**config.mk**
```make
export PLATFORM = asap7
export DESIGN_NAME = memory_controller
export DESIGN_NICKNAME = d
export VERILOG_FILES = /design/src/rtl/memory_controller_pkg.sv /design/src/rtl/mc_byte_shifter.sv /design/src/rtl/memory_controller.sv
export SDC_FILE = /design/constraint.sdc
export NUM_CORES = 1
export LEC_CHECK = 0
export BUFFER_PORTS_ARGS = -buffer_cell BUFx2_ASAP7_75t_R
export CAP_MARGIN = 20
export CORE_ASPECT_RATIO = 0.75
export CORE_MARGIN = 1
export CORE_UTILIZATION = 55
export CORNER = TC
export DETAILED_ROUTE_END_ITERATION = 10
export GPL_ROUTABILITY_DRIVEN = 0
export PLACE_DENSITY_LB_ADDON = 0.12
export SYNTH_ARGS = -nofsm -noshare
export SYNTH_HDL_FRONTEND = slang
export SYNTH_SLANG_ARGS = --single-unit
```
**constraint.sdc**
```tcl
# times in ps, capacitances in fF
create_clock -name clk -period 940 [get_ports clk]
set_clock_uncertainty 15 [all_clocks]
set_input_delay 141 -clock clk [delete_from_list [all_inputs] [get_ports clk]]
set_output_delay 141 -clock clk [all_outputs]
set_load 1 [all_outputs]
```
**src/rtl/memory_controller_pkg.sv**
```systemverilog
// Shared definitions for the byte-serial memory controller.
// Holds FSM state encodings, transfer-size constants and the IO address mask.
// Imported by memory_controller and mc_byte_shifter.
package memory_controller_pkg;

  localparam int WORD_RANGE = 32;

  localparam logic FALSE = 1'b0;
  localparam logic TRUE  = 1'b1;

  localparam logic [2:0] GOAL_BYTE = 3'd1;
  localparam logic [2:0] GOAL_HALF = 3'd2;
  localparam logic [2:0] GOAL_WORD = 3'd4;

  // Stores whose address matches all bits of this mask target the IO sink.
  localparam logic [WORD_RANGE-1:0] IO_BASE_MASK = 32'h0003_0000;

  typedef enum logic [1:0] {
    IDLE,
    LSB_READ,
    LSB_WRITE,
    IF_READ
  } state_t;

endpackage

```
**src/rtl/mc_byte_shifter.sv**
```systemverilog
// Byte lane selector/merger for the memory controller, purely combinational.
// byte_out picks lane idx of word_in (store path); word_out is word_in with
// lane idx replaced by byte_in (load assembly path).
module mc_byte_shifter
  import memory_controller_pkg::*;
(
  input  logic [1:0]            idx,
  input  logic [WORD_RANGE-1:0] word_in,
  input  logic [7:0]            byte_in,
  output logic [7:0]            byte_out,
  output logic [WORD_RANGE-1:0] word_out
);

  // Select and replace one little-endian byte lane.
  always_comb begin
    word_out                    = word_in;
    word_out[{idx, 3'b000} +: 8] = byte_in;
    byte_out                    = word_in[{idx, 3'b000} +: 8];
  end

endmodule

```
**src/rtl/memory_controller.sv**
```systemverilog
// Arbitrates LSB and fetch requests onto one 8-bit synchronous RAM port.
// Loads: ready at R+n+2, stores: R+n+1, fetch: R+6; requests queue one deep.
// Optional IO_STALL_EN macro: stores to the IO region wait on io_buffer_full_in.
module memory_controller
  import memory_controller_pkg::*;
(
  input  logic                  clk,
  input  logic                  rst,
  input  logic                  rob_rollback_in,
  input  logic                  lsb_request_in,
  input  logic                  lsb_rw_signal_in,
  input  logic [WORD_RANGE-1:0] lsb_address_in,
  input  logic [2:0]            lsb_goal_in,
  input  logic [WORD_RANGE-1:0] lsb_data_in,
  output logic                  lsb_ready_out,
  output logic [WORD_RANGE-1:0] lsb_data_out,
  input  logic                  if_request_in,
  input  logic [WORD_RANGE-1:0] if_address_in,
  output logic                  if_ready_out,
  output logic [WORD_RANGE-1:0] if_inst_out,
  input  logic [7:0]            ram_data_in,
  output logic [7:0]            ram_data_out,
  output logic [WORD_RANGE-1:0] ram_address_out,
  output logic                  ram_rw_out,
  input  logic                  io_buffer_full_in
);

  state_t                state, state_n;
  logic [2:0]            cnt, cnt_n;
  logic [WORD_RANGE-1:0] cur_addr, cur_data, asm_word;
  logic [2:0]            cur_goal;

  logic                  lsb_pend, lsb_pend_rw, if_pend;
  logic [WORD_RANGE-1:0] lsb_pend_addr, lsb_pend_data, if_pend_addr;
  logic [2:0]            lsb_pend_goal;

  logic                  sel_rw;
  logic [WORD_RANGE-1:0] sel_addr, sel_data, sel_if_addr;
  logic [2:0]            sel_goal;

  logic start_lsb, start_if, capture, lsb_done, if_done, stall;
  logic lsb_go, if_go;

  logic [1:0]            sh_idx;
  logic [WORD_RANGE-1:0] sh_word, merged;
  logic [7:0]            wr_byte;

  // A latched request takes precedence over a fresh pulse of the same source.
  assign lsb_go      = lsb_pend | lsb_request_in;
  assign if_go       = if_pend | if_request_in;
  assign sel_rw      = lsb_pend ? lsb_pend_rw   : lsb_rw_signal_in;
  assign sel_addr    = lsb_pend ? lsb_pend_addr : lsb_address_in;
  assign sel_goal    = lsb_pend ? lsb_pend_goal : lsb_goal_in;
  assign sel_data    = lsb_pend ? lsb_pend_data : lsb_data_in;
  assign sel_if_addr = if_pend  ? if_pend_addr  : if_address_in;

`ifdef IO_STALL_EN
  assign stall = (state == LSB_WRITE) && io_buffer_full_in &&
                 ((cur_addr & IO_BASE_MASK) == IO_BASE_MASK);
`else
  logic unused_io_full;
  assign unused_io_full = io_buffer_full_in;
  assign stall          = FALSE;
`endif

  // Stores emit lane cnt; loads merge the byte addressed one cycle earlier.
  assign sh_idx  = (state == LSB_WRITE) ? cnt[1:0] : (cnt[1:0] - 2'd1);
  assign sh_word = (state == LSB_WRITE) ? cur_data : asm_word;

  mc_byte_shifter u_shifter (
    .idx      (sh_idx),
    .word_in  (sh_word),
    .byte_in  (ram_data_in),
    .byte_out (wr_byte),
    .word_out (merged)
  );

  // RAM port is decoded from state so IDLE and reset drive zeros directly.
  assign ram_rw_out      = (state == LSB_WRITE) && !stall;
  assign ram_data_out    = (state == LSB_WRITE) ? wr_byte : 8'h00;
  assign ram_address_out = (state != IDLE && cnt < cur_goal) ?
                           cur_addr + {29'b0, cnt} : '0;

  // Next-state: arbitration in IDLE, byte sequencing, rollback handling.
  always_comb begin
    state_n   = state;
    cnt_n     = cnt;
    start_lsb = FALSE;
    start_if  = FALSE;
    capture   = FALSE;
    lsb_done  = FALSE;
    if_done   = FALSE;
    case (state)
      IDLE: begin
        if (!rob_rollback_in) begin
          if (lsb_go) begin
            start_lsb = TRUE;
            state_n   = sel_rw ? LSB_WRITE : LSB_READ;
          end else if (if_go) begin
            start_if = TRUE;
            state_n  = IF_READ;
          end
        end
      end
      LSB_READ, IF_READ: begin
        if (rob_rollback_in) begin
          state_n = IDLE;
          cnt_n   = '0;
        end else begin
          capture = (cnt != 3'd0);
          if (cnt == cur_goal) begin
            state_n = IDLE;
            cnt_n   = '0;
            if (state == LSB_READ) lsb_done = TRUE;
            else                   if_done  = TRUE;
          end else begin
            cnt_n = cnt + 3'd1;
          end
        end
      end
      LSB_WRITE: begin
        // Stores are never squashed by rollback.
        if (!stall) begin
          if (cnt == cur_goal - 3'd1) begin
            state_n  = IDLE;
            cnt_n    = '0;
            lsb_done = TRUE;
          end else begin
            cnt_n = cnt + 3'd1;
          end
        end
      end
      default: begin
        state_n = IDLE;
        cnt_n   = '0;
      end
    endcase
  end

  // State and byte counter registers.
  always_ff @(posedge clk) begin
    if (!rst) begin
      state <= IDLE;
      cnt   <= '0;
    end else begin
      state <= state_n;
      cnt   <= cnt_n;
    end
  end

  // Datapath: transfer operands, load assembly, results, request latches.
  always_ff @(posedge clk) begin
    if (!rst) begin
      cur_addr      <= '0;
      cur_data      <= '0;
      cur_goal      <= '0;
      asm_word      <= '0;
      lsb_ready_out <= FALSE;
      if_ready_out  <= FALSE;
      lsb_data_out  <= '0;
      if_inst_out   <= '0;
      lsb_pend      <= FALSE;
      lsb_pend_rw   <= FALSE;
      lsb_pend_addr <= '0;
      lsb_pend_goal <= '0;
      lsb_pend_data <= '0;
      if_pend       <= FALSE;
      if_pend_addr  <= '0;
    end else begin
      lsb_ready_out <= lsb_done;
      if_ready_out  <= if_done;
      if (capture) asm_word <= merged;
      if (lsb_done && state == LSB_READ) lsb_data_out <= merged;
      if (if_done) if_inst_out <= merged;
      if (start_lsb) begin
        cur_addr <= sel_addr;
        cur_goal <= sel_goal;
        cur_data <= sel_data;
        asm_word <= '0;
      end else if (start_if) begin
        cur_addr <= sel_if_addr;
        cur_goal <= GOAL_WORD;
        asm_word <= '0;
      end
      if (rob_rollback_in) begin
        lsb_pend <= FALSE;
        if_pend  <= FALSE;
      end else begin
        if (lsb_request_in) begin
          lsb_pend_rw   <= lsb_rw_signal_in;
          lsb_pend_addr <= lsb_address_in;
          lsb_pend_goal <= lsb_goal_in;
          lsb_pend_data <= lsb_data_in;
        end
        if (if_request_in) if_pend_addr <= if_address_in;
        lsb_pend <= start_lsb ? (lsb_pend & lsb_request_in) : (lsb_pend | lsb_request_in);
        if_pend  <= start_if  ? (if_pend & if_request_in)   : (if_pend | if_request_in);
      end
    end
  end

endmodule

```
**asap7_excerpts/config.mk**
```make
# Excerpt of asap7/config.mk
# The design's config.mk overrides what is set with ?=.
export DONT_USE_CELLS          = *x1p*_ASAP7* *xp*_ASAP7*
export DONT_USE_CELLS          += SDF* ICG*
export IO_PLACER_H             ?= M4
export IO_PLACER_V             ?= M5
export PLACE_DENSITY ?= 0.60
export MIN_ROUTING_LAYER       ?= M2
export MIN_CLK_ROUTING_LAYER   ?= M4
export MAX_ROUTING_LAYER       ?= M7
```
**asap7_excerpts/tech.lef**
```lef
# Excerpt of asap7/lef/asap7_tech_1x_201209.lef
LAYER M2
  TYPE ROUTING ;
  DIRECTION HORIZONTAL ;
  WIDTH 0.018 ;
  PITCH 0.045 0.036 ;
END M2
LAYER M3
  TYPE ROUTING ;
  DIRECTION VERTICAL ;
  PITCH 0.036 ;
  WIDTH 0.018 ;
END M3
LAYER M4
  TYPE ROUTING ;
  DIRECTION HORIZONTAL ;
  PITCH 0.048 ;
  WIDTH 0.024 ;
END M4
LAYER M5
  TYPE ROUTING ;
  DIRECTION VERTICAL ;
  PITCH 0.048 ;
  WIDTH 0.024 ;
END M5
LAYER M6
  TYPE ROUTING ;
  DIRECTION HORIZONTAL ;
  PITCH 0.064 ;
  WIDTH 0.032 ;
END M6
LAYER M7
  TYPE ROUTING ;
  DIRECTION VERTICAL ;
  PITCH 0.064 ;
  WIDTH 0.032 ;
  TYPE ROUTING ;
  DIRECTION VERTICAL ;
END M7
# Excerpt of asap7/lef/asap7sc7p5t_28_R_1x_220121a.lef
SITE asap7sc7p5t
  CLASS CORE ;
  SIZE 0.054 BY 0.270 ;
END asap7sc7p5t
```
**asap7_excerpts/setRC.tcl**
```tcl
# Excerpt of asap7/setRC.tcl
# kohm/um and fF/um, for estimates until the routed wires are extracted.
set_layer_rc -layer M2 -resistance 4.62311E-02 -capacitance 1.84542E-01
set_layer_rc -layer M3 -resistance 3.63251E-02 -capacitance 1.53955E-01
set_layer_rc -layer M4 -resistance 2.03083E-02 -capacitance 1.89434E-01
set_layer_rc -layer M5 -resistance 1.93005E-02 -capacitance 1.71593E-01
set_layer_rc -layer M6 -resistance 1.18619E-02 -capacitance 1.76146E-01
set_layer_rc -layer M7 -resistance 1.25311E-02 -capacitance 1.47030E-01
set_wire_rc -signal -resistance 3.23151E-02 -capacitance 1.73323E-01
set_wire_rc -clock -resistance 5.13971E-02 -capacitance 1.44549E-01
```
**asap7_excerpts/cells.lib**
```liberty
/* An excerpt, not the whole library; the values are those that the flow read. It holds, for a
   selection of cell families, the type with the most instances after synthesis of run 1. Some cells
   of the worst setup path after layout of run 1 are included. Delay tables are given for some arcs
   of that path, cut to the rows and columns near its slews and loads. The other tables are samples,
   cut to their first index points. All files have the units and conditions of the first. Everything
   else is left out. */
/* asap7/lib/NLDM/asap7sc7p5t_INVBUF_RVT_TT_nldm_220122.lib.gz */
library (asap7sc7p5t_INVBUF_RVT_TT_nldm_211120) {
  delay_model : table_lookup;
  capacitive_load_unit (1,ff);
  leakage_power_unit : "1pW";
  time_unit : "1ps";
  voltage_unit : "1V";
  input_threshold_pct_fall : 50;
  input_threshold_pct_rise : 50;
  nom_temperature : 25;
  nom_voltage : 0.7;
  output_threshold_pct_fall : 50;
  output_threshold_pct_rise : 50;
  slew_lower_threshold_pct_fall : 10;
  slew_lower_threshold_pct_rise : 10;
  slew_upper_threshold_pct_fall : 90;
  slew_upper_threshold_pct_rise : 90;
  operating_conditions (PVT_0P7V_25C) {
    process : 1;
    temperature : 25;
    voltage : 0.7;
  }
  lu_table_template (delay_template_7x7_x1) {
    variable_1 : input_net_transition;
    variable_2 : total_output_net_capacitance;
  }
  cell (BUFx6f_ASAP7_75t_R) {
    area : 0.1458;
    pin (Y) {
      direction : output;
      function : "A";
      max_capacitance : 184.32;
      timing () {
        related_pin : "A";
        timing_sense : positive_unate;
        timing_type : combinational;
        cell_rise (delay_template_7x7_x1) {
          index_1 ("80, 160");
          index_2 ("11.52, 23.04, 46.08");
          values ( \
            "38.4662, 46.4557, 61.9693", \
            "47.886, 55.9021, 71.342" \
          );
        }
      }
    }
    pin (A) {
      direction : input;
      capacitance : 1.20287;
    }
  }
  cell (INVx1_ASAP7_75t_R) {
    area : 0.04374;
    pin (Y) {
      direction : output;
      function : "!A";
      max_capacitance : 46.08;
      timing () {
        related_pin : "A";
        timing_sense : negative_unate;
        timing_type : combinational;
        cell_fall (delay_template_7x7_x1) {
          index_1 ("160, 320");
          index_2 ("5.76, 11.52");
          values ( \
            "63.7283, 92.1292", \
            "85.3283, 124.678" \
          );
        }
      }
    }
    pin (A) {
      direction : input;
      capacitance : 0.619928;
    }
  }
}
/* asap7/lib/NLDM/asap7sc7p5t_OA_RVT_TT_nldm_211120.lib.gz */
library (asap7sc7p5t_OA_RVT_TT_nldm_211120) {
  lu_table_template (delay_template_7x7_x1) {
    variable_1 : input_net_transition;
    variable_2 : total_output_net_capacitance;
  }
  power_lut_template (power_template_7x7_x1) {
    variable_1 : input_transition_time;
    variable_2 : total_output_net_capacitance;
  }
  cell (OA211x2_ASAP7_75t_R) {
    area : 0.11664;
    leakage_power () {
      value : 158.446;
    }
    pin (Y) {
      direction : output;
      function : "(A1 * B * C) + (A2 * B * C)";
      max_capacitance : 92.16;
      timing () {
        related_pin : "A1";
        timing_sense : positive_unate;
        timing_type : combinational;
        cell_fall (delay_template_7x7_x1) {
          index_1 ("40, 80, 160");
          index_2 ("1.44, 2.88, 5.76");
          values ( \
            "40.2139, 44.1153, 50.442", \
            "48.3965, 52.5205, 59.0482", \
            "60.8467, 65.2466, 72.212" \
          );
        }
      }
      internal_power () {
        related_pin : "C";
        when : "(!A1 * A2 * B)";
        rise_power (power_template_7x7_x1) {
          index_1 ("5, 10");
          index_2 ("1.44, 2.88, 5.76");
          values ( \
            "0.182451, 0.188444, 0.196101", \
            "0.18054, 0.186668, 0.194851" \
          );
        }
      }
    }
    pin (A1) {
      direction : input;
      capacitance : 0.488092;
    }
    pin (A2) {
      direction : input;
      capacitance : 0.516908;
    }
    pin (B) {
      direction : input;
      capacitance : 0.393812;
    }
    pin (C) {
      direction : input;
      capacitance : 0.404454;
    }
  }
}
/* asap7/lib/NLDM/asap7sc7p5t_SEQ_RVT_TT_nldm_220123.lib */
library (asap7sc7p5t_SEQ_RVT_TT_nldm_220123) {
  lu_table_template (delay_template_7x7) {
    variable_1 : input_net_transition;
    variable_2 : total_output_net_capacitance;
  }
  power_lut_template (passive_power_template_7x1) {
    variable_1 : input_transition_time;
  }
  cell (DFFHQNx1_ASAP7_75t_R) {
    area : 0.2916;
    leakage_power () {
      value : 229.737;
    }
    pin (QN) {
      direction : output;
      function : "IQN";
      max_capacitance : 46.08;
    }
    pin (CLK) {
      direction : input;
      capacitance : 0.474736;
      internal_power () {
        when : "(!D * !QN)";
        fall_power (passive_power_template_7x1) {
          index_1 ("5, 10");
          values ( \
            "0.573837, 0.570405" \
          );
        }
      }
    }
    pin (D) {
      direction : input;
      capacitance : 0.558822;
    }
    ff (IQN,IQNN) {
      clocked_on : "CLK";
      next_state : "!D";
    }
  }
  cell (DFFHQNx2_ASAP7_75t_R) {
    area : 0.30618;
    pin (QN) {
      direction : output;
      function : "IQN";
      max_capacitance : 92.16;
      timing () {
        related_pin : "CLK";
        timing_sense : non_unate;
        timing_type : rising_edge;
        cell_rise (delay_template_7x7) {
          index_1 ("5, 10, 20");
          index_2 ("23.04, 46.08");
          values ( \
            "107.644, 153.85", \
            "109.411, 155.613", \
            "112.649, 158.848" \
          );
        }
      }
    }
    pin (CLK) {
      direction : input;
      capacitance : 0.474859;
    }
    pin (D) {
      direction : input;
      capacitance : 0.559029;
    }
    ff (IQN,IQNN) {
      clocked_on : "CLK";
      next_state : "!D";
    }
  }
}
/* asap7/lib/NLDM/asap7sc7p5t_SIMPLE_RVT_TT_nldm_211120.lib.gz */
library (asap7sc7p5t_SIMPLE_RVT_TT_nldm_211120) {
  lu_table_template (delay_template_7x7_x1) {
    variable_1 : input_net_transition;
    variable_2 : total_output_net_capacitance;
  }
  cell (AND5x1_ASAP7_75t_R) {
    area : 0.11664;
    pin (Y) {
      direction : output;
      function : "(A * B * C * D * E)";
      max_capacitance : 368.64;
      timing () {
        related_pin : "B";
        timing_sense : positive_unate;
        timing_type : combinational;
        cell_rise (delay_template_7x7_x1) {
          index_1 ("10, 20, 40");
          index_2 ("5.76, 11.52");
          values ( \
            "58.3083, 81.8358", \
            "60.5569, 84.0896", \
            "64.9931, 88.5397" \
          );
        }
      }
    }
    pin (A) {
      direction : input;
      capacitance : 0.515454;
    }
    pin (B) {
      direction : input;
      capacitance : 0.467662;
    }
    pin (C) {
      direction : input;
      capacitance : 0.466734;
    }
    pin (D) {
      direction : input;
      capacitance : 0.468173;
    }
    pin (E) {
      direction : input;
      capacitance : 0.505024;
    }
  }
  cell (NAND2x1_ASAP7_75t_R) {
    area : 0.08748;
    leakage_power () {
      value : 91.2355;
    }
    pin (Y) {
      direction : output;
      function : "(!A) + (!B)";
      max_capacitance : 46.08;
    }
    pin (A) {
      direction : input;
      capacitance : 0.990183;
    }
    pin (B) {
      direction : input;
      capacitance : 0.990331;
    }
  }
}
```
Cells and area after synthesis of run 1, for the excerpt's cell types
{ "synth_cells_by_type": {"columns": ["cell_type", "count", "total_area_um2"], "rows": [
  ["OA211x2", 336, 39.191],
  ["NAND2x1", 291, 25.457],
  ["DFFHQNx1", 272, 79.315],
  ["INVx1", 126, 5.511],
  ["BUFx6f", 6, 0.875],
  ["AND5x1", 1, 0.117],
  ["types not in the excerpt (36)", 605, 60.580],
  ["total", 1637, 211.046]
]} }

Slew, load and delay along the final worst setup path of run 1
With extracted wires. A load is pins plus wire; the timer also models wire resistance, so a delay can differ from the table's value at that load.
{ "layout_launch": {"path_kind": "register to output", "launch_clock_arrival_ps": 85.5} }
{ "layout_arcs": {"columns": ["cell_type", "pins", "edge_in_out", "input_wire_delay_ps", "input_slew_ps", "output_load_fF", "cell_delay_ps"], "rows": [
  ["DFFHQNx2", "CLK -> QN", "rise -> rise", 0.0, 17.0, 43.09, 146.3],
  ["INVx1", "A -> Y", "rise -> fall", 3.1, 214.1, 8.73, 86.2],
  ["OA211x2", "A1 -> Y", "fall -> fall", 1.0, 112.6, 2.32, 55.9],
  ["AOI21x1", "B -> Y", "fall -> rise", 0.4, 19.5, 12.36, 57.2],
  ["BUFx6f", "A -> Y", "rise -> rise", 4.3, 120.2, 13.38, 42.5],
  ["AND5x1", "B -> Y", "rise -> rise", 2.5, 29.5, 0.65, 41.8],
  ["AO21x1", "B -> Y", "rise -> rise", 0.1, 16.0, 1.00, 18.4],
  ["BUFx2", "A -> Y", "rise -> rise", 0.2, 13.2, 1.11, 19.2]
]} }
{ "layout_capture": {"t_arrival_ps": 564.7, "required_ps": 784.0, "slack_ps": 219.3} }

==> metrics list, run 1 <==
- By startpoint and endpoint, the worst setup path is classified as flop to output pin.
- The region available for standard cell placement spans 378 µm².
* Total number of vias: 16000
- Register bit count reported by yosys: 272
- Subtracting the final worst setup slack from the clock period gives 721 ps.
* Number of DRC violations after detailed routing: 0
* Cell Area, Synth: 211 µm²
- The via count of the first global-routing pass came to 13700.
- Traced cell by cell, the critical path runs through INVx1 > OA211x2 > AOI21x1 > BUFx6f > AND5x1 > AO21x1 > BUFx2.
- Post-synthesis cell type with the largest combined area: DFFHQNx1
- Detailed placement ended at an HPWL of 3.46 mm.
- Reported net switching power: 0.000253 W
* Source-to-sink clock delay at the later pin of the worst-skew pair: 89 ps
- Fmax: 1390 MHz
- The library cells used most frequently in the layout, excluding fill and tap cells, are 336 x OA211x2, 291 x NAND2x1, 269 x DFFHQNx1.
- Worst setup path start: cnt[0]
- Maximum level of the CTS H-tree: 1
- In this design, the stage delay of the slowest critical-path cell is 146 ps.
- The clock network is responsible for 30.6% of the overall power.
* Die area: 467 µm²
- The worst-case IR drop observed on VDD is 1.81 mV.
- Measured along the y axis, the die boundary spans 19.0 µm.
- CTS Hold Buffers Added: 0
* Wirelength, routed: 4.99 mm
- The worst hold path begins at cur_data[17].
- The pre-antenna-repair detailed-routing pass consisted of 6 iterations.
* Sw Ratio: 30.3%
- CTS tree: built
* WHS Endpoint: cur_data[17]
- Share of the synthesized area in the top cell type: 37.6%
* Net count of the mapped netlist: 1752
- Cells with a size suffix above 1 make up 38.3% of the layout.
* Inserted Clock Buffers: 16
- No sink is reached through more buffers than the 3 on the longest clock path.
- The first global-routing pass estimated 7.49 mm of wire.
- Worst setup slack for register-to-register paths: 433 ps
- In this run the static leakage power is 204 nW.
- # rows: 62
- STA puts the critical path data required time at 784 ps.
- Via density per instance: 8.56
- After detailed placement, the design holds a cell count of 1843.
- Post-CTS repair timing setup buffer count: 0
- Logic pwr share: 21.4%
* Average size of a mapped cell: 0.129 µm²
- The total count of max-transition violations in the final report came to 0.
- The tightest min-delay check is of the flop to flop type.
- 221 I/O pins were placed.
- Maximum fanout encountered on the critical timing path: 50
* Remaining global-route overflow: 0
- WP data arrival: 565 ps
- The slowest stage of the critical path is the DFFHQNx2 cell.
- For this run, the number of Yosys warnings is 1.
- Antenna-violating nets left: 0
- Area occupied by registers: 79.4 µm²
- Setup repair after global routing left no endpoint under its margin.
- Clock-pin slew on the worst setup and hold paths: 17 ps
* Worst R2R Path Depth: 6
- In the final design database the tool counted 1852 nets.
- Critical Path Start Type: flop
- Measured against its own limit, the worst slew margin works out to 10.7%.
- Along the worst hold path, the cell count comes to 1.
* Critical Path Sink Type: output pin
- After routing, the total negative slack on setup checks comes to 0 ps.
- From left edge to right edge, the die measures 24.6 µm.
- Total area of multi-input combinational cells: 115 µm²
- Average wire length per cell after detail routing: 2.67 µm
- After filler insertion, the fill cell instance count of the layout stands at 2039.
- Final instance count without filler cells: 1871
* Endpoint of the lowest-slack register-to-register path: cur_addr[10]
- Launch point of the worst reg-to-reg path: lsb_pend
* Yosys cell types: 42
- Sequential cells burn 48.1% of the power.
- Antenna cell count: 0
* Transition time at the pin with the least slew margin: 286 ps
- Number of buffers inserted by port buffering: 219
- Synth-to-Final Area Change: 7.61%
- CTS root buf: BUFx8
- Post-CTS repair changed the size of 0 cells.
- Entering global routing, the biggest net connects 137 pins.
- The tree built by TritonCTS fans out to 272 sinks.
- Setup violations remaining at the end of the flow were counted as 0.
- Of the available clock period, the critical path in the final layout requires 76.7%.
* Initial core utilization: 55.9%
* Cells after Synth: 1637
- Number of buffer and inverter stages on the critical path: 3
- Run status: finished clean
- Leaving out fill and tap cells, the most frequent cell in the layout is OA211x2.
* DR iter-0 viols: 599
- All-Layer GR Usage: 12.4%
- Count of max-cap constraint violations: 0
- Design internal power: 0.000582 W
* Largest cells by area after synthesis: DFFHQNx1 38%, OA211x2 19%, NAND2x1 12%
* Share of synthesized area occupied by flip-flops and latches: 37.6%
* Pwr Density: 3680 nW/µm²
* Cell family contributing the most delay on the critical path: buffers and inverters
- The hold violation total from the final report came to 0.
sequential cells by signal, indices dropped and copies added, names as in the netlist, 2 cells and up:
register / flops
asm_word: 32
cur_addr: 32
cur_data: 32
if_inst_out: 32
if_pend_addr: 32
lsb_data_out: 32
lsb_pend_addr: 32
lsb_pend_data: 32
cnt: 3
cur_goal: 3
lsb_pend_goal: 3
state: 2
cell type report:
| cell class | instances | share of cell area [%] |
|---|---|---|
| clock buffers | 19 | 2.30 |
| clock inverters | 9 | 0.616 |
| inverters | 127 | 2.47 |
| multi-input cells | 1086 | 50.4 |
| flip-flops and latches | 272 | 34.9 |
| well taps | 124 | 1.59 |
| repair buffers | 234 | 7.67 |
cell families after synthesis:
kind of cell,count (synthesis),share of synthesized area [%]
flip-flops,272,37.6
AND/OR/NAND/NOR,494,21.0
XOR/XNOR,16,1.22
adder cells (fa/ha/maj),4,0.283
AO/OA/AOI/OAI,572,31.8
buffers and inverters,279,8.17
cells in the mapped netlist:
library cell / number
AND2x2: 16
AND3x1: 38
AND3x2: 2
AND4x1: 2
AND5x1: 1
AO211x2: 1
AO21x1: 100
AO221x1: 1
AO22x1: 32
AO31x2: 1
AO32x1: 3
AO33x2: 1
AOI211x1: 43
AOI21x1: 14
BUFx2: 136
BUFx3: 10
BUFx6f: 6
DFFHQNx1: 272
FAx1: 1
INVx1: 126
INVx2: 1
MAJx2: 3
NAND2x1: 291
NAND2x2: 1
NAND3x1: 1
NOR2x1: 61
NOR2x2: 1
NOR3x1: 4
OA211x2: 336
OA21x2: 11
OA222x2: 1
OA31x2: 1
OAI21x1: 27
OR2x2: 8
OR3x1: 40
OR3x2: 1
OR4x1: 23
OR4x2: 1
OR5x1: 3
XNOR2x1: 1
XNOR2x2: 13
XOR2x2: 2
through the flow:
step | setup slack, ps | area, µm² | hold WS (ps) | total power [W] | util (%)
final | 219 | 227 | 50.6 | 0.000835 | 60.1
after global routing | 203 | 227 | 54.0 | 0.000855 | 60.1
after CTS | 226 | 227 | 51.0 | 0.000835 | 60.1
after detailed placement | 320 | 220 | 51.1 | 0.000590 | 58.4
after global placement | 291 | 220 | 48.3 | 0.000588 | 58.3
after floorplan | 410 | 211 | 41.0 | 0.000557 | -
metal layers:
layer	GRT usage, %	up-vias	wire, µm
M3	19.8	1156	1980
M4	5.00	206	638
M5	3.36	2	215
M6	0	2	0
M1	-	5989	-
M2	33.1	8666	2160
M7	0	-	3
power groups by stage:
stage	sequential (W)	clock, W	combinational, W
after floorplan	0.000402	0	0.000155
after global placement	0.000412	0	0.000175
after detailed placement	0.000413	0	0.000177
after CTS	0.000401	0.000257	0.000177
after global routing	0.000402	0.000267	0.000187
final	0.000401	0.000255	0.000178
how the worst max path moves through the flow:
stage	cells past startpoint	slack, ps	end
6_report	7	219	ram_address_out[30]
5_1_grt	7	203	ram_address_out[30]
4_1_cts	7	226	ram_address_out[30]
3_5_place_dp	7	320	ram_address_out[30]
3_3_place_gp	6	291	ram_address_out[30]
2_1_floorplan	10	410	ram_address_out[30]
worst register-to-register path, delay by kind of cell (launching register included):
| kind | cells | stage delay (ps) |
|---|---|---|
| buf+inv | 2 | 169 |
| flops | 1 | 60 |
| compound gates | 4 | 255 |
Note: power is estimated with default switching activity, not from simulation.
==> run 2, diff against run 1 <==
==> constraint.sdc (replaced) <==
# times in ps, capacitances in fF
create_clock -name clk -period 740 [get_ports clk]
set_clock_uncertainty 15 [all_clocks]
set_input_delay 111 -clock clk [delete_from_list [all_inputs] [get_ports clk]]
set_output_delay 111 -clock clk [all_outputs]
set_load 1 [all_outputs]
==> run 2 against run 1 <==
Global-route usage barely moved. Critical path depth rose by 1. Sequential power rose by 26%. Setup slack got worse by 140 ps. Sequential share of layout area fell by 0.24 points. Wire length rose by 0.28%. Critical path type unchanged. Largest cell class unchanged. Largest power group unchanged.
==> metrics list, run 2 (synthesized netlist as in run 1, its figures left out) <==
- The run finished with clean final reports.
* Synth-to-Final Area Change: 8.36%
- Antenna-violating nets left: 0 (unchanged)
- Antenna cell count: 0 (unchanged)
- The global-route wire length before repair came to 7.50 mm (about the same).
- The hold violation total from the final report came to 0 (unchanged).
- Post-CTS repair timing setup buffer count: 0 (unchanged)
* Total number of vias: 16100 (+0.47%)
- The worst path arrival time is 530 ps (-34 ps).
- The wire length after detailed routing came to 5.01 mm (+0.28%).
- The number of buffers created by CTS came to 16 (unchanged).
- The number of gates resized after CTS was 0 (unchanged).
- Critical setup path kind: flop to output pin
* Via count of the first global-routing pass: 13600 (-1.1%)
- The cell count after placement was 1847 (+0.22%).
* Most frequent standard cell in the layout excluding fill and tap cells: OA211x2
- The boundary pin count came to 221 (unchanged).
- The number of setup violations in the final report is 0 (unchanged).
- The area of the core region came to 378 µm² (unchanged).
- The leakage power summed over all cells was 206 nW (+0.90%).
* Worst setup slack for register-to-register paths: 239 ps (-194 ps)
* Worst path max stage delay: 128 ps (-19 ps)
- Post-DP HPWL: 3.48 mm (+0.71%)
* Number of buffer and inverter stages on the critical path: 4 (+1)
- # rows: 62 (unchanged)
- The die area came to 467 µm² (unchanged).
- Maximum fanout encountered on the critical timing path: 35 (-30%)
* Post-layout minimum cycle time: 656 ps
- Critical Path Start Type: flop
* Final instance count without filler cells: 1875 (+0.21%)
* Most used cells in the layout excluding fill and tap cells: 336 x OA211x2, 291 x NAND2x1, 269 x DFFHQNx1
- Source-to-sink clock delay at the later pin of the worst-skew pair: 87 ps (-2 ps)
- Clock-pin slew on the worst setup and hold paths: 19 ps (+2 ps)
- The average wire per cell in the routed design came to 2.67 µm (about the same).
- For this run, the top clock speed supported by timing is 1520 MHz.
* CTS Hold Buffers Added: 0 (unchanged)
- The total count of max-transition violations in the final report came to 0 (unchanged).
- The initial standard-cell utilization of the core was 55.9% (unchanged).
* Fraction of final layout cells with drive strength greater than 1: 38.4% (+0.14 points)
- Worst max-slew margin expressed relative to the limit: 17.5% (+6.8 points)
- The maximum number of pins on one net before global-route repair is 109 (-20%).
- All-Layer GR Usage: 12.3% (-0.015 points)
- TritonCTS built the clock tree.
* Number of iterations in the first detailed-routing pass: 4 (-2)
- The slew at the pin closest to its max-slew limit came to 264 ps (-21.7 ps).
* Via density per instance: 8.59 (+0.26%)
- CTS placed an instance of BUFx8 at the clock tree root.
- IR drop worst, VDD: 2.15 mV (+19%)
- In the finished design, the share of the clock period the worst path needs comes to 88.7%.
* Data required time at the worst endpoint: 614 ps (-170 ps)
- Maximum level of the CTS H-tree: 1 (unchanged)
* Final net count: 1856 (+0.22%)
- The number of buffer cells added on primary ports is 219 (unchanged).
- Hold Crit Class: input pin to flop
* Worst path cell trace: INVx1 > BUFx3 > AO221x1 > AOI21x1 > BUFx3 > OAI21x1 > AOI21x1 > BUFx2
* Die Wd: 24.6 µm (unchanged)
- Number of DRC violations after detailed routing: 0 (unchanged)
- CTS Buffer Depth: 3 (unchanged)
- The areal power density over the cells came to 4720 nW/µm² (+28%).
- The total global routing overflow was 0 (unchanged).
- The detailed router's first-iteration violation count is 532 (-11%).
- Broken down by cell family, the worst path's largest delay share belongs to compound AO/OA/AOI/OAI gates.
- Setup repair after global routing missed its margin: false
* Die H: 19.0 µm (unchanged)
- The worst setup path is captured at an output pin.
* Total Neg Setup Slack: 0 ps (unchanged)
* Count of max-cap constraint violations: 0 (unchanged)
- On the critical path, the stage with the largest delay is an instance of DFFHQNx1.
- The number of sinks driven by the clock tree is 272 (unchanged).
-- run 2: cell count changes in the layout (fill, tap and decap cells not counted), moves of 2 or more --
cell,before,now
BUFx6f,2,4
BUFx3,14,16
CKINVDCx5p33,0,2
INVx3,5,0
-- run 2: final cells by class --
| class | instances | area (µm²) |
|---|---|---|
| Timing Repair Buffer | 238 | 17.9 |
| Tap cell | 124 | 3.62 |
| Clock buffer | 21 | 5.85 |
| Multi-Input combinational cell | 1086 | 115 |
| Clock inverter | 7 | 1.88 |
| Fill cell | 2020 | 149 |
| Inverter | 127 | 5.60 |
| Sequential cell | 272 | 79.4 |
-- run 2: per-stage QoR --
step	worst slack [ps]	cell area (µm²)	hold slack (ps)	utilization (%)	total power (W)
after floorplan	240	211	41.0	-	0.000708
after global placement	180	221	48.6	58.5	0.000747
after CTS	83.6	229	39.2	60.5	0.00108
after global routing	53.6	229	35.4	60.5	0.00110
after detailed placement	177	221	50.0	58.5	0.000749
final	83.7	229	41.2	60.5	0.00108
-- run 2: worst paths after layout --
check                                startpoint                   to  cells past startpoint
worst min-delay path            lsb_data_in[27]    lsb_pend_data[27]                      2
worst max register to register           cnt[1]      if_inst_out[17]                      6
worst max-delay path                     cnt[1]  ram_address_out[28]                      8
worst min register to register     cur_data[17]         cur_data[17]                      1
-- run 2: routing by layer --
metal / routed length (µm) / vias to the layer above / GRT usage, %
M7: 0 / - / 0
M6: 0 / 0 / 0
M5: 183 / 4 / 3.02
M4: 637 / 194 / 4.07
M3: 2030 / 1197 / 19.7
M2: 2160 / 8704 / 34.3
M1: - / 5998 / -
-- run 2: power by group --
group          switching [W]  leakage, nW  internal (W)
Sequential         0.0000311         60.7      0.000473
Combinational       0.000124          135      0.000107
Clock               0.000168         10.3      0.000175
-- run 2: worst reg2reg max path, stage delays in order, from the launching register on --
cell and delay (ps):
DFFHQNx1 128, XNOR2x2 63, NAND3x1 25, OR3x1 110, BUFx6f 76, NAND2x1 37
OA211x2 38
==> run 3, diff against run 2 <==
--- a/config.mk
+++ b/config.mk
@@ -11,6 +11,7 @@
 export CORE_MARGIN = 1
 export CORE_UTILIZATION = 55
 export CORNER = TC
+export CTS_BUF_LIST = BUFx16f_ASAP7_75t_R
 export DETAILED_ROUTE_END_ITERATION = 10
 export GPL_ROUTABILITY_DRIVEN = 0
 export PLACE_DENSITY_LB_ADDON = 0.12
==> run 3 against run 2 <==
Sequential share of layout area hardly changed. Clock power increased by 1%. Design area about the same. Sequential power about the same. Final cell count stayed put. Critical endpoint is now ram_address_out[22].
==> metrics list, run 3 (synthesized netlist as in run 1, its figures left out) <==
- Final Hold Slack: 50.2 ps (+8.95 ps)
* P_leak: 206 nW (+0.11%)
* Critical Path Sink Type: output pin
- Total length of routed M4 wires: 621 µm (-2.5%)
- The slew at the pin closest to its max-slew limit came to 260 ps (-4.26 ps).
- Crit path setup slack, layout: 94.8 ps (+11.1 ps)
- Die H: 19.0 µm (unchanged)
- Worst max-slew margin expressed relative to the limit: 18.8% (+1.3 points)
- The post-detailed-placement cell area was 221 µm² (unchanged).
* CTS Buffer Depth: 3 (unchanged)
- Number of buffers inserted by port buffering: 219 (unchanged)
* Worst setup slack for register-to-register paths: 238 ps (about the same)
- The count of antenna-violating nets left after detailed routing is 0 (unchanged).
* CTS tree: built
* Critical setup path kind: flop to output pin
* WL M3: 2.02 mm (-0.44%)
* Most frequent standard cell in the layout excluding fill and tap cells: OA211x2
- Number of slew-limit violations in the final report: 0 (unchanged)
- Wirelength, routed: 5.00 mm (-0.16%)
- Die area: 467 µm² (unchanged)
- The boundary pin count was 221 (unchanged).
- The total global routing overflow was 0 (unchanged).
* Largest net degree at the start of global routing: 109 (unchanged)
- The routed length on M2 was 2.17 mm (+0.70%).
- The clock transition at the registers of the reported paths came to 18 ps (about the same).
- The shortest period the worst path allows is 645 ps (-11.1 ps).
* Synth-to-Final Area Change: 8.40% (about the same)
- Worst setup path end: ram_address_out[22]
- Number of DRC violations after detailed routing: 0 (unchanged)
* Endpoints failing hold: 0 (unchanged)
- The total negative slack for setup checks came to 0 ps (unchanged).
- Placeable core region: 378 µm² (unchanged)
* Hold Crit Class: flop to flop
* WP data arrival: 519 ps (-11 ps)
- Via density per instance: 8.53 (-0.68%)
- Setup repair after global routing missed its margin: false
- The clock network latency to the later pin of the worst-skew pair was 73 ps (-14 ps).
- The number of setup buffers added after CTS is 0 (unchanged).
* Antenna cell count: 0 (unchanged)
* DR iter-0 viols: 544 (+2.3%)
- The global-route wire length before repair was 7.50 mm (about the same).
- Count of max-cap constraint violations: 0 (unchanged)
* Number of iterations in the first detailed-routing pass: 4 (unchanged)
- STA classifies the critical path startpoint as a flop.
* Inserted Clock Buffers: 16 (unchanged)
- # rows: 62 (unchanged)
- The flow ran to the end, and the final reports show no timing, DRC or antenna violations.
- The worst voltage drop across the vdd grid is 2.10 mV (-2.1%).
- Total area of multi-input combinational cells: 115 µm² (unchanged)
* Fill cells: 2013 (-0.35%)
- Most used cells in the layout excluding fill and tap cells: 336 x OA211x2, 291 x NAND2x1, 269 x DFFHQNx1
- Maximum level of the CTS H-tree: 1 (unchanged)
- The post-route cell area was 229 µm² (about the same).
* Average wire length per cell after detail routing: 2.67 µm (-0.16%)
- The number of sinks driven by the clock tree came to 272 (unchanged).
- Data required time at the worst endpoint: 614 ps (about the same)
- Endpoint of the lowest-slack register-to-register path: if_inst_out[17]
- The number of setup violations in the final report came to 0 (unchanged).
- Final worst path period share: 87.2% (-1.5 points)
- The number of gates resized after CTS was 0 (unchanged).
- The areal power density over the cells was 4740 nW/µm² (+0.37%).
- The root buffer cell chosen for the clock tree is BUFx16f.
- Initial core utilization: 55.9% (unchanged)
- Area occupied by registers: 79.4 µm² (unchanged)
* Maximum fanout encountered on the critical timing path: 35 (unchanged)
- The ratio of cells with drive above 1 in the final layout is 38.4% (-0.057 points).
- The global router's overall resource usage was 12.3% (about the same).
- Final net count: 1856 (unchanged)
* Via count of the first global-routing pass: 13600 (+0.18%)
- In this run the worst setup path begins at cnt[1].
* Fmax: 1550 MHz (+1.7%)
* Die Wd: 24.6 µm (unchanged)
- The cts-stage hold buffer count was 0 (unchanged).
- Post-DP HPWL: 3.48 mm (unchanged)
* Worst R2R Path Depth: 6 (unchanged)
- In this run the critical register-to-register path is launched from cnt[1].
- The pre-CTS setup slack came to 177 ps (unchanged).
- The detailed-route via count is 16000 (-0.68%).
## run 3: report_power, final
group / internal [W] / switching [W] / total [W] / leakage [nW]
clock: 0.000177 / 0.000170 / 0.000347 / 10.6
combinational: 0.000107 / 0.000124 / 0.000231 / 135
sequential: 0.000473 / 0.0000311 / 0.000505 / 60.7
## run 3: metal layers
metal | part of all wire (%) | vias up | track usage [%]
M1 | - | 5998 | -
M2 | 43 | 8657 | 34.3
M3 | 40 | 1128 | 19.8
M4 | 12 | 202 | 4.17
M5 | 3.7 | 2 | 2.91
M6 | 0 | 0 | 0
M7 | 0 | - | 0
## run 3: per-stage QoR
stage	cells	power, W	utilization [%]
floorplan	1637	0.000708	-
CTS	1875	0.00108	60.5
global placement	1847	0.000747	58.5
detailed placement	1847	0.000749	58.5
global route	1875	0.00111	60.5
finish	1875	0.00108	60.5
## run 3: layout make-up
type,count,area share [%]
Inverter,127,2.45
Sequential cell,272,34.7
Clock inverter,10,0.892
Timing Repair Buffer,238,7.81
Clock buffer,18,2.52
Tap cell,124,1.58
Multi-Input combinational cell,1086,50.1
## run 3: worst max-delay path, stage by stage (launching register included)
cell and delay, ps:
DFFHQNx1 130, INVx1 23, BUFx3 55, AO221x1 52, AOI21x1 69, BUFx3 52
AND3x1 33, BUFx2 21
## run 3: worst min path at each step
stage,start,to,slack [ps],cells past startpoint
after global placement,cur_data[17],cur_data[17],49,1
after global routing,cur_data[9],cur_data[9],53,1
final,cur_data[21],cur_data[21],50,1
after floorplan,cur_data[21],cur_data[21],41,1
after detailed placement,cur_data[8],cur_data[8],50,1
after CTS,cur_data[17],cur_data[17],50,1
